`src/rtl/rgb_pkg.sv`:
```
// Shared constants and types for the RGB PWM fader: channel width,
// channel indices and the command FSM state encoding.
package rgb_pkg;
    localparam int PWM_W = 8;

    localparam int RED   = 0;
    localparam int GREEN = 1;
    localparam int BLUE  = 2;

    typedef enum logic {
        IDLE   = 1'b0,
        UPDATE = 1'b1
    } fsm_state_t;
endpackage

```
`src/rtl/rgb_pwm_fader_if.sv`:
```
// Colour command channel of the RGB PWM fader.
// A command transfers on a clk_in edge where cmd_valid and cmd_ready are both
// high; cmd_rgb must be stable while cmd_valid is high. Red is [23:16], green [15:8], blue [7:0].
interface rgb_pwm_fader_if;
    import rgb_pkg::*;

    logic                 cmd_valid;
    logic                 cmd_ready;
    logic [3*PWM_W-1:0]   cmd_rgb;

    modport master (output cmd_valid, output cmd_rgb, input cmd_ready);
    modport slave  (input cmd_valid, input cmd_rgb, output cmd_ready);
endinterface

```
`src/rtl/rgb_pwm_chan.sv`:
```
// One PWM channel: current duty, one-step move toward the target, and the
// registered active-low compare output.
module rgb_pwm_chan
    import rgb_pkg::*;
#(
    parameter int unsigned FADE_EN = 1
) (
    input  logic             clk_in,
    input  logic             rst,
    input  logic             step,
    input  logic [PWM_W-1:0] pwm_cnt,
    input  logic [PWM_W-1:0] duty_tgt,
    output logic             led_n,
    output logic             at_tgt_nxt
);
    logic [PWM_W-1:0] duty_cur;
    logic [PWM_W-1:0] duty_nxt;

    // The strict compares stop the ramp at the target, so duty never wraps.
    always_comb begin
        duty_nxt = duty_cur;
        if (FADE_EN == 0) begin
            duty_nxt = duty_tgt;
        end else if (duty_cur < duty_tgt) begin
            duty_nxt = duty_cur + PWM_W'(1);
        end else if (duty_cur > duty_tgt) begin
            duty_nxt = duty_cur - PWM_W'(1);
        end
    end

    assign at_tgt_nxt = (duty_nxt == duty_tgt);

    always_ff @(posedge clk_in or posedge rst) begin
        if (rst) begin
            duty_cur <= '0;
        end else if (step) begin
            duty_cur <= duty_nxt;
        end
    end

    always_ff @(posedge clk_in or posedge rst) begin
        if (rst) begin
            led_n <= 1'b1;
        end else begin
            led_n <= !(pwm_cnt < duty_cur);
        end
    end
endmodule

```
`src/rtl/rgb_pwm_fader.sv`:
```
// RGB LED PWM driver: prescaler, 8-bit PWM counter, and a command FSM that
// moves the three channel duties to a new colour only at period boundaries.
module rgb_pwm_fader
    import rgb_pkg::*;
#(
    parameter int unsigned CLK_DIV = 12,
    parameter int unsigned FADE_EN = 1
) (
    input  logic             clk_in,
    input  logic             rst,
    rgb_pwm_fader_if.slave   cmd,
    output logic [2:0]       rgb,
    output logic             period_end,
    output fsm_state_t       state_dbg
);
    logic [15:0]          presc;
    logic                 tick;
    logic                 wrap;
    logic [PWM_W-1:0]     pwm_cnt;
    logic [3*PWM_W-1:0]   duty_tgt;
    logic [2:0]           at_tgt;
    logic                 step;
    fsm_state_t           state;
    fsm_state_t           state_nxt;

    assign tick = (presc == 16'(CLK_DIV - 1));
    assign wrap = tick && (pwm_cnt == {PWM_W{1'b1}});

    always_ff @(posedge clk_in or posedge rst) begin
        if (rst) begin
            presc      <= '0;
            pwm_cnt    <= '0;
            period_end <= 1'b0;
        end else begin
            presc      <= tick ? 16'd0 : presc + 16'd1;
            period_end <= wrap;
            if (tick) begin
                pwm_cnt <= pwm_cnt + PWM_W'(1);
            end
        end
    end

    always_ff @(posedge clk_in or posedge rst) begin
        if (rst) begin
            duty_tgt <= '0;
        end else if (state == IDLE && cmd.cmd_valid) begin
            duty_tgt <= cmd.cmd_rgb;
        end
    end

    always_ff @(posedge clk_in or posedge rst) begin
        if (rst) begin
            state <= IDLE;
        end else begin
            state <= state_nxt;
        end
    end

    // Duties move on the wrap edge, together with pwm_cnt returning to 0.
    always_comb begin
        state_nxt = state;
        case (state)
            IDLE:    if (cmd.cmd_valid) state_nxt = UPDATE;
            UPDATE:  if (wrap && (&at_tgt)) state_nxt = IDLE;
            default: state_nxt = IDLE;
        endcase
    end

    always_comb begin
        cmd.cmd_ready = (state == IDLE);
        step          = wrap && (state == UPDATE);
        state_dbg     = state;
    end

    rgb_pwm_chan #(.FADE_EN(FADE_EN)) u_red (
        .clk_in     (clk_in),
        .rst        (rst),
        .step       (step),
        .pwm_cnt    (pwm_cnt),
        .duty_tgt   (duty_tgt[3*PWM_W-1:2*PWM_W]),
        .led_n      (rgb[RED]),
        .at_tgt_nxt (at_tgt[RED])
    );

    rgb_pwm_chan #(.FADE_EN(FADE_EN)) u_green (
        .clk_in     (clk_in),
        .rst        (rst),
        .step       (step),
        .pwm_cnt    (pwm_cnt),
        .duty_tgt   (duty_tgt[2*PWM_W-1:PWM_W]),
        .led_n      (rgb[GREEN]),
        .at_tgt_nxt (at_tgt[GREEN])
    );

    rgb_pwm_chan #(.FADE_EN(FADE_EN)) u_blue (
        .clk_in     (clk_in),
        .rst        (rst),
        .step       (step),
        .pwm_cnt    (pwm_cnt),
        .duty_tgt   (duty_tgt[PWM_W-1:0]),
        .led_n      (rgb[BLUE]),
        .at_tgt_nxt (at_tgt[BLUE])
    );
endmodule
```
`src/flat_wrapper.sv`:
```
// flat-port wrapper written by rule: the top's interface ports become plain ports
module rgb_pwm_fader_flat import rgb_pkg::*;
#(
    parameter int unsigned CLK_DIV = 12,
    parameter int unsigned FADE_EN = 1
)
  (clk_in, rst, rgb, period_end, state_dbg, cmd_cmd_valid, cmd_cmd_rgb, cmd_cmd_ready);
  rgb_pwm_fader_if cmd_i ();
  input  logic clk_in;
  input  logic rst;
  output logic [2:0] rgb;
  output logic period_end;
  output fsm_state_t state_dbg;
  input wire logic [$bits(cmd_i.cmd_valid)-1:0] cmd_cmd_valid;
  input wire logic [$bits(cmd_i.cmd_rgb)-1:0] cmd_cmd_rgb;
  output wire logic [$bits(cmd_i.cmd_ready)-1:0] cmd_cmd_ready;
  assign cmd_i.cmd_valid = cmd_cmd_valid;
  assign cmd_i.cmd_rgb = cmd_cmd_rgb;
  assign cmd_cmd_ready = cmd_i.cmd_ready;
  rgb_pwm_fader #(.CLK_DIV(CLK_DIV), .FADE_EN(FADE_EN)) u_core (.clk_in(clk_in), .rst(rst), .cmd(cmd_i), .rgb(rgb), .period_end(period_end), .state_dbg(state_dbg));
endmodule
```
`config.mk`:
```
export PLATFORM = asap7
export DESIGN_NAME = rgb_pwm_fader_flat
export DESIGN_NICKNAME = d
export VERILOG_FILES = /design/src/rtl/rgb_pkg.sv /design/src/rtl/rgb_pwm_fader_if.sv /design/src/rtl/rgb_pwm_chan.sv /design/src/rtl/rgb_pwm_fader.sv /design/src/flat_wrapper.sv
export SDC_FILE = /design/constraint.sdc
export NUM_CORES = 1
export LEC_CHECK = 0
export ABC_CLOCK_PERIOD_IN_PS = 640
export BUFFER_PORTS_ARGS = -buffer_cell BUFx2_ASAP7_75t_R
export CORE_ASPECT_RATIO = 2
export CORE_MARGIN = 2.5
export CORE_UTILIZATION = 55
export CORNER = BC
export DETAILED_ROUTE_END_ITERATION = 8
export MAX_ROUTING_LAYER = M5
export PLACE_DENSITY = 0.75
export SLEW_MARGIN = 0
export SYNTH_ARGS = -nofsm -noshare
export SYNTH_HDL_FRONTEND = slang
export SYNTH_HIERARCHICAL = 1
export SYNTH_MINIMUM_KEEP_SIZE = 0
export SYNTH_SLANG_ARGS = --single-unit
```
`constraint.sdc`:
```
# times in ps, capacitances in fF
create_clock -name clk_in -period 640 [get_ports clk_in]
set_input_delay 64 -clock clk_in [delete_from_list [all_inputs] [get_ports clk_in]]
set_output_delay 64 -clock clk_in [all_outputs]
set_load 1 [all_outputs]
```
Word level (Yosys, flattened, before mapping)
Cells that the tools add are included.
Operators by class
  add/sub/neg operators: 8
  magnitude comparators: 9
  equality and inequality tests: 5
  multiplexer cells: 10
  bitwise gates (word level): 1
  reduce and logical (&&, ||, !) cells: 8
Operators with widths (number)
  $lt A8 B8 Y1: 6
  $mux W8: 6
  $add A8 B1 Y8 const B: 4
  $eq A8 B8 Y1: 3
  $gt A8 B8 Y1: 3
  $sub A8 B1 Y8 const B: 3
  $add A16 B1 Y16 const B: 1
  $eq A16 B4 Y1 const B: 1
  $mux W16: 1
  $eq A8 B8 Y1 const B: 1
  $logic_and A1 B1 Y1: 4
  $logic_not A1 Y1: 3
  $reduce_and A3 Y1: 1
  $mux W1: 2
  $pmux W1 S2: 1
  $not A1 Y1: 1
Word-level totals
  bits in registers: 77
  input bits: 27
  output and inout port bits: 6

Logic depth before layout (Yosys ltp)
Gate-level depths: netlist of the first run.
  depth after elaboration: 8
  mapped depth: 10
  mapped depth without buffers: 10

Modules after synthesis
The synthesis of the first run kept the hierarchy.
Modules (own cells, without submodules)
  rgb_pwm_chan: instances 3, cells an instance 127, area an instance 17.000 um2, seq. area each 3.412 um2
  rgb_pwm_fader: instances 1, cells an instance 213, area an instance 33.811 um2, seq. area each 18.954 um2

Worst setup path before layout of the first run
No wires, ideal clock.
  kind: reg2reg
  from: register u_core.duty_tgt[7]
  to: register u_core.state, in the netlist u_core/state_dbg
  arrival time: 267.6 ps
  setup slack: 365.2 ps
  cell stages (with the launch flop): 11
  clock period less this slack: 274.8 ps
  path through: DFFASRHQNx1 > INVx1 > XNOR2x1 > OR4x2 > AO21x2 > AND2x2 > AO32x1 > XNOR2x2 > AND5x2 > AND4x1 > AOI22x1
Between the ends
  cells in the longest elaborated chain, start to end: 8
RTL lines
  start, declared: line rgb_pwm_fader.sv:20  | logic [3*PWM_W-1:0] duty_tgt;
  start signal, assigned: line rgb_pwm_fader.sv:47  | duty_tgt <= cmd.cmd_rgb;
  $gt A8 B8 Y1: line rgb_pwm_chan.sv:26  | end else if (duty_cur > duty_tgt) begin
  $mux W8: line rgb_pwm_chan.sv:26
  $mux W8: line rgb_pwm_chan.sv:24  | end else if (duty_cur < duty_tgt) begin
  $eq A8 B8 Y1 *: line rgb_pwm_chan.sv:31  | assign at_tgt_nxt = (duty_nxt == duty_tgt);
  via u_core.at_tgt[2]: line rgb_pwm_fader.sv:21  | logic [2:0] at_tgt;
  $reduce_and A3 Y1 *: line rgb_pwm_fader.sv:64  | UPDATE: if (wrap && (&at_tgt)) state_nxt = IDLE;
  $logic_and A1 B1 Y1 *: line rgb_pwm_fader.sv:64
  $mux W1 *: line rgb_pwm_fader.sv:64
  $pmux W1 S2 *: line rgb_pwm_fader.sv:62  | case (state)
  via u_core.state_nxt: line rgb_pwm_fader.sv:24  | fsm_state_t state_nxt;
  end signal, assigned: line rgb_pwm_fader.sv:55  | state <= state_nxt;
  end, declared: line rgb_pwm_fader.sv:23  | fsm_state_t state;
Mark *: on every way through the listed nets, which the timed path passes. The rest lies on a longest branch.
A chain may end at the register's enable or synchronous reset.

Worst setup path after layout of the first run
  from: register u_core.u_red.duty_cur[0]
  to: register u_core.state, in the netlist u_core/state_dbg
Between the ends
  cells in the longest elaborated chain, start to end: 8
RTL lines
  start, declared: line rgb_pwm_chan.sv:16  | logic [PWM_W-1:0] duty_cur;
  start signal, assigned: line rgb_pwm_chan.sv:37  | duty_cur <= duty_nxt;
  $sub A8 B1 Y8 / $gt A8 B8 Y1 (equally long branches): line rgb_pwm_chan.sv:27, rgb_pwm_chan.sv:26
  $mux W8: line rgb_pwm_chan.sv:26
  $mux W8 *: line rgb_pwm_chan.sv:24
  $eq A8 B8 Y1 *: line rgb_pwm_chan.sv:31
  via u_core.at_tgt[0]: line rgb_pwm_fader.sv:21
  $reduce_and A3 Y1 *: line rgb_pwm_fader.sv:64
  $logic_and A1 B1 Y1 *: line rgb_pwm_fader.sv:64
  $mux W1 *: line rgb_pwm_fader.sv:64
  $pmux W1 S2 *: line rgb_pwm_fader.sv:62
  via u_core.state_nxt: line rgb_pwm_fader.sv:24
Marks and branches as above.

==> results.tsv, run 1 <==
stage	metric	value	unit
power	pwr-share-comb	4.9	%
final_layout	fin_cells	817	
clock_tree	insertion_delay	50	ps
clock_tree	cts-buffers-inserted	9	
clock_tree	clkTransAtPathRegs	23	ps
worst_setup_path	r2r-start	u_core/u_red/duty_cur[0]$_DFFE_PP0P_	
detailed_routing	ant_nets	0	
worst_setup_path	critPathLaunch	u_core/u_red/duty_cur[0]$_DFFE_PP0P_	
final_layout	final_cell_area	92.8	um2
sta	finalSetupTns	0	ps
final_layout	drive_above_1_share	40.8	%
floorplan	io_pins	33	
hold_path	min_path_type	input port to flop	
clock_tree	cts_tree	done	
global_route	grt_max_degree	48	
power	leakagePower	56.6	nW
global_route	grtUsageTotal	8.69	%
place	dp_hpwl	1350	um
power	p_clk_share	47.6	%
power	power_frac_seq	47.5	%
clock_tree	postCtsResizedCells	0	
worst_setup_path	cp.required	685	ps
global_route	grt_pass1_vias	5386	
clock_tree	cts.sink_count	77	
sta	rsz0062_at_grt	false	
synth	ys_ff_latch	77	
sta	slew_headroom	51.9	%
worst_setup_path	path_class	flop to flop	
synth	synth.avg_cell_area	0.143	um2
worst_setup_path	start_kind	flop	
place	port-buffer-count	32	
final_layout	diodes	0	
synth	synth_warnings	36	
clock_tree	clock-root-buffer	BUFx4	
final_layout	area_delta_synth_final	9.42	%
power	power.share.switching	32.5	%
clock_tree	cts_setup_buffers	0	
clock_tree	clockBufferDepth	2	
detailed_routing	wl_per_cell	2.10	um
floorplan	start_util	56.5	%
detailed_routing	viasPerCell	6.90	
synth	syn_area	84.8	um2
sta	final_max_slew_viol_count	0	
detailed_routing	dr.pass1.iters	4	
sta	fmax	3.19	GHz
worst_setup_path	path_max_fanout	12	
flow_run	max-cap-violations	0	
clock_tree	hold_buffers	0	
place	globalplace.congestion	0.694	
floorplan	fp.dieH	22.6	um
sta	fin_crit_sh	49.0	%
sta	hold_viol_final	0	
global_route	grt_pass1_wl	2710	um
global_route	grt_overflow	0	
sta	fin_skew	4.05	ps
sta	setup_viol	0	
detailed_routing	vias	5634	
synth	synthDistinctLibCells	40	
power	p_total	250	uW
outcome	outcome	finished, final reports clean	
sta	fin_crit	313	ps
sta	max_slew.worst_pin.slew	154	ps
power	pwr_density_cell	2690	mW/mm2
detailed_routing	drc	0	
floorplan	die_area	311	um2
worst_setup_path	setup.worst_path.end_class	flop	
power	p_int	169	uW
worst_setup_path	arrival	358	ps
power	power.switching	81.1	uW
detailed_routing	drt_iter0_markers	128	
place	dp.cells	801	
synth	postSynthCellCount	594	
floorplan	std_cell_rows	64	
synth	synth-seq-area-share	34.4	%
floorplan	coreArea	150	um2
final_layout	fin_nets	711	
power	peakVddDrop	1090	uV
floorplan	die_w	13.8	um
place	dpl_cell_area	91.2	um2
detailed_routing	drt_wl_total	1720	um
clock_tree	cts.htree.levels	3	
hold_path	worstHoldStart	cmd_cmd_rgb[23]	
==> cells by family (layout without fill, tap and decap cells) <==
logic type / Yosys count / in the layout / synth area share, %
compound gates: 123 / 123 / 16.4
xor+xnor: 86 / 86 / 16.6
fa+ha+maj: 15 / 15 / 2.32
buf+inv: 89 / 111 / 6.77
flops: 77 / 77 / 34.4
other cells: 4 / 77 / 0.206
simple gates: 200 / 200 / 23.3
==> area by class of cell <==
type                            instances  area [um2]
Fill cell                             819        57.4
Multi-Input combinational cell        424        49.7
Sequential cell                        77        29.2
Tap cell                              128        3.73
Tie cell                               77        3.37
Inverter                               61        2.67
Timing Repair Buffer                   34        2.51
Clock buffer                           10        1.09
Clock inverter                          6       0.539
==> synth_stat cells (all sizes together) <==
master | number | share of area (%)
OR4 | 15 | 1.9
MAJ | 15 | 2.3
AND3 | 27 | 2.8
OA21 | 48 | 5.8
AO21 | 16 | 1.7
AND5 | 7 | 1.6
NOR3 | 4 | 0.76
NAND3 | 2 | 0.38
OA211 | 18 | 2.5
AOI221 | 3 | 0.72
AOI22 | 2 | 0.34
OR5 | 2 | 0.28
AND4 | 19 | 2.4
OAI21 | 7 | 0.96
XNOR2 | 61 | 12
OR3 | 13 | 1.3
AO32 | 6 | 0.83
INV | 61 | 3.1
XOR2 | 25 | 4.7
OR2 | 17 | 2.0
NAND2 | 41 | 4.4
AND2 | 38 | 3.9
BUF | 28 | 3.6
OA22 | 6 | 1.0
AOI21 | 8 | 1.1
TIEHI | 4 | 0.21
DFFASRHQN | 77 | 34
AO221 | 6 | 1.0
NOR2 | 15 | 1.5
AO22 | 3 | 0.46
==> power groups by stage <==
stage	clock, mW	sequential, mW	combinational (mW)
6_report	0.119	0.119	0.0123
5_1_grt	0.125	0.119	0.0133
4_1_cts	0.120	0.119	0.0122
3_5_place_dp	0	0.122	0.0121
3_3_place_gp	0	0.122	0.0120
2_1_floorplan	0	0.123	0.00724
==> final timing paths <==
path,cells past startpoint,slack (ps),to
worst max-delay path,9,327,u_core/state_dbg$_DFF_PP0_
worst min-delay path,2,25,u_core/duty_tgt[23]$_DFFE_PP0P_
worst min register to register,1,43,u_core/pwm_cnt[0]$_DFFE_PP0P_
max in group asynchronous,3,516,u_core/presc[3]$_DFF_PP0_
worst max register to register,9,327,u_core/state_dbg$_DFF_PP0_
min in group asynchronous,2,29,u_core/u_blue/duty_cur[3]$_DFFE_PP0P_
==> layer usage <==
layer  routed length, um  global-route usage [%]
M7                     0                       -
M6                     0                       -
M5                    78                    2.71
M4                    93                    1.27
M3                  1030                    16.7
M2                   512                    11.1
==> per-stage QoR <==
stage / util [%] / hold WS, ps / worst slack [ps]
6_report: 61.8 / 25.4 / 327
5_1_grt: 61.8 / 22.9 / 320
4_1_cts: 61.8 / 24.8 / 328
3_5_place_dp: 60.7 / 42.6 / 331
3_3_place_gp: 60.7 / 42.0 / 335
2_1_floorplan: - / 30.7 / 365
==> flip-flops by register name, summed over array words and instances, names as in the netlist <==
register / cells
u_core/u_green/led_n: 1
u_core/u_red/duty_cur: 8
u_core/duty_tgt: 24
u_core/period_end: 1
u_core/u_red/led_n: 1
u_core/state_dbg: 1
u_core/presc: 16
u_core/u_blue/duty_cur: 8
u_core/pwm_cnt: 8
u_core/u_green/duty_cur: 8
u_core/u_blue/led_n: 1
==> critical path: stages, from the launching register on <==
cell         delay (ps)
DFFASRHQNx1          73
OA211x2              45
OR4x1                31
AO21x2               29
AND2x2               21
AO32x1               24
XNOR2x2              22
AND5x2               28
AND4x1               23
AOI22x1              10
==> cell usage in the layout (no fill, tap or decap), types with 11 or more instances in the layout <==
cell and count:
MAJx2 15, INVx1 61, XNOR2x2 43, OR3x1 13
NAND2x1 38, XOR2x2 25, TIEHIx1 77, AO21x1 13
OA211x2 18, NOR2x1 15, XNOR2x1 18, BUFx2 32
OA21x2 48, AND4x1 13, DFFASRHQNx1 77, AND3x1 27
OR2x2 11, AND2x2 38
No activity file was read; power rests on OpenSTA's default activity.
==> inputs of run 2 (changes only) <==
--- a/config.mk
+++ b/config.mk
@@ -5,7 +5,7 @@
 export SDC_FILE = /design/constraint.sdc
 export NUM_CORES = 1
 export LEC_CHECK = 0
-export ABC_CLOCK_PERIOD_IN_PS = 640
+export ABC_CLOCK_PERIOD_IN_PS = 300
 export BUFFER_PORTS_ARGS = -buffer_cell BUFx2_ASAP7_75t_R
 export CORE_ASPECT_RATIO = 2
 export CORE_MARGIN = 2.5
==> constraint.sdc (replaced) <==
# times in ps, capacitances in fF
create_clock -name clk_in -period 300 [get_ports clk_in]
set_input_delay 30 -clock clk_in [delete_from_list [all_inputs] [get_ports clk_in]]
set_output_delay 30 -clock clk_in [all_outputs]
set_load 1 [all_outputs]
==> run 2 against run 1 <==
Compared with the run above: sequential share of layout area shrank 1.4 points; fmax is 7.4% higher; count of clock-buffer cells in the layout increased by 4; hold slack got worse by 22 ps; register-to-register slack lost 320 ps.
==> results.tsv, run 2 (synthesis results as in run 1) <==
stage	metric	value	unit	change
detailed_routing	drt_iter0_markers	166		+30%
clock_tree	clock-root-buffer	BUFx4		
detailed_routing	viasPerCell	6.69		-3.0%
final_layout	fin_util	64.8	%	+3.0 points
sta	rsz0062_at_grt	false		
detailed_routing	wl_per_cell	2.03	um	-3.3%
floorplan	coreArea	150	um2	unchanged
clock_tree	insertion_delay	49	ps	-2 ps
power	p_total	569	uW	+130%
floorplan	std_cell_rows	64		unchanged
global_route	grt_max_degree	35		-27%
clock_tree	cts_tree	done		
final_layout	diodes	0		unchanged
place	dp_hpwl	1390	um	+2.8%
worst_setup_path	path_class	flop to flop		
power	leakagePower	62.2	nW	+9.9%
clock_tree	cts.htree.levels	3		unchanged
clock_tree	clkTransAtPathRegs	20	ps	-3 ps
worst_setup_path	arrival	335	ps	-23 ps
sta	slew_headroom	63.1	%	+11 points
floorplan	start_util	56.5	%	unchanged
place	globalplace.congestion	0.666		-4.0%
sta	fin_crit	292	ps	-21.5 ps
sta	fin_skew	3.60	ps	-0.447 ps
final_layout	fin_nets	763		+7.3%
worst_setup_path	setup.worst_path.end_class	flop		
sta	final_max_slew_viol_count	0		unchanged
detailed_routing	dr.pass1.iters	4		unchanged
hold_path	min_path_type	input port to flop		
place	port-buffer-count	32		unchanged
sta	max_slew.worst_pin.slew	118	ps	-35.8 ps
global_route	grt_overflow	0		unchanged
detailed_routing	drt_wl_total	1770	um	+2.9%
final_layout	fin_cells	869		+6.4%
detailed_routing	ant_nets	0		unchanged
worst_setup_path	start_kind	flop		
power	pwr_density_cell	5850	mW/mm2	+120%
final_layout	area_delta_synth_final	14.7	%	
final_layout	final_cell_area	97.3	um2	+4.8%
final_layout	final_cell_mix	DFFASRHQNx1 (77), TIEHIx1 (77), INVx1 (61)		
final_layout	largest-register	u_core/duty_tgt		
clock_tree	cts-buffers-inserted	9		unchanged
worst_setup_path	r2r.worst_path.cells	9		unchanged
floorplan	fp.dieH	22.6	um	unchanged
final_layout	top_regs	u_core/duty_tgt x24, u_core/presc x16		
power	peakVddDrop	2330	uV	+110%
hold_path	hold_path_depth	3		+1
place	dpl_cell_area	93.5	um2	+2.6%
global_route	grtUsageTotal	9.07	%	+0.38 points
floorplan	die_w	13.8	um	unchanged
floorplan	die_area	311	um2	unchanged
global_route	grt_pass1_wl	2840	um	+4.6%
sta	hold_viol_final	0		unchanged
floorplan	io_pins	33		unchanged
detailed_routing	drc	0		unchanged
clock_tree	clockBufferDepth	2		unchanged
worst_setup_path	path_max_fanout	8		-4
flow_run	max-cap-violations	0		unchanged
sta	setup_viol	0		unchanged
worst_setup_path	cp.required	343	ps	-341 ps
sta	fmax	3.43	GHz	+7.4%
outcome	outcome	finished, final reports clean		
place	dp.cells	827		+3.2%
final_layout	drive_above_1_share	44.9	%	+4.2 points
detailed_routing	vias	5811		+3.1%
global_route	grt_pass1_vias	5662		+5.1%
sta	fin_crit_sh	97.3	%	+48 points
clock_tree	cts.sink_count	77		unchanged
final_layout	largest_reg_flops	24		unchanged
sta	finalSetupTns	0	ps	unchanged
-- run 2: where the power goes --
part / switching (mW) / total, mW / leakage [nW] / internal (mW)
logic: 0.0219 / 0.0336 / 52.1 / 0.0117
registers: 0 / 0.253 / 8.56 / 0.253
clock network: 0.139 / 0.282 / 1.49 / 0.143
-- run 2: final timing paths --
path	slack, ps	from	to
min in group asynchronous	10	rst	u_core/u_blue/duty_cur[2]$_DFFE_PP0P_
worst min register to register	43	u_core/pwm_cnt[0]$_DFFE_PP0P_	u_core/pwm_cnt[0]$_DFFE_PP0P_
worst max register to register	8	u_core/u_green/duty_cur[5]$_DFFE_PP0P_	u_core/state_dbg$_DFF_PP0_
worst min-delay path	3	cmd_cmd_rgb[20]	u_core/duty_tgt[20]$_DFFE_PP0P_
max in group asynchronous	194	rst	u_core/presc[10]$_DFF_PP0_
worst max-delay path	8	u_core/u_green/duty_cur[5]$_DFFE_PP0P_	u_core/state_dbg$_DFF_PP0_
-- run 2: worst max-delay path, cell delays in order, from the launching register on --
cell and delay [ps]:
DFFASRHQNx1 64, XNOR2x1 26, OR4x2 38, AO21x2 29
NAND2x2 18, AO32x1 25, XNOR2x2 23, AND5x2 27
AND4x1 24, AOI22x1 10
-- run 2: metrics by stage --
stage          worst slack [ps]  hold WS (ps)
6_report                   8.18          3.28
5_1_grt                   0.423          1.02
4_1_cts                    9.95          1.90
3_5_place_dp               13.3          42.9
3_3_place_gp               13.8          42.0
2_1_floorplan              25.2          27.1
-- run 2: repair_timing --
| item | 4_1_cts | 5_1_grt |
|---|---|---|
| setup buffers | 0 | 1 |
| endpoints found under the setup margin | 0 | 1 |
| endpoints found under the hold margin | 48 | 0 |
| resized for setup | 0 | 0 |
| hold buffers | 25 | 0 |
-- run 2: cell type report --
cell class | instances | area [um2]
Timing Repair Buffer | 86 | 6.75
Clock inverter | 2 | 0.160
Clock buffer | 14 | 1.71
Tap cell | 128 | 3.73
Inverter | 61 | 2.67
Tie cell | 77 | 3.37
Multi-Input combinational cell | 424 | 49.7
Fill cell | 782 | 53.0
Sequential cell | 77 | 29.2
-- run 2: routing by layer --
| metal | routed length, um | vias up | global-route usage [%] |
|---|---|---|---|
| M1 | - | 2211 | - |
| M2 | 526 | 3263 | 11.7 |
| M3 | 1050 | 283 | 17.1 |
| M4 | 101 | 54 | 1.64 |
| M5 | 84 | 0 | 2.79 |
| M6 | 0 | 0 | - |
| M7 | 0 | - | - |
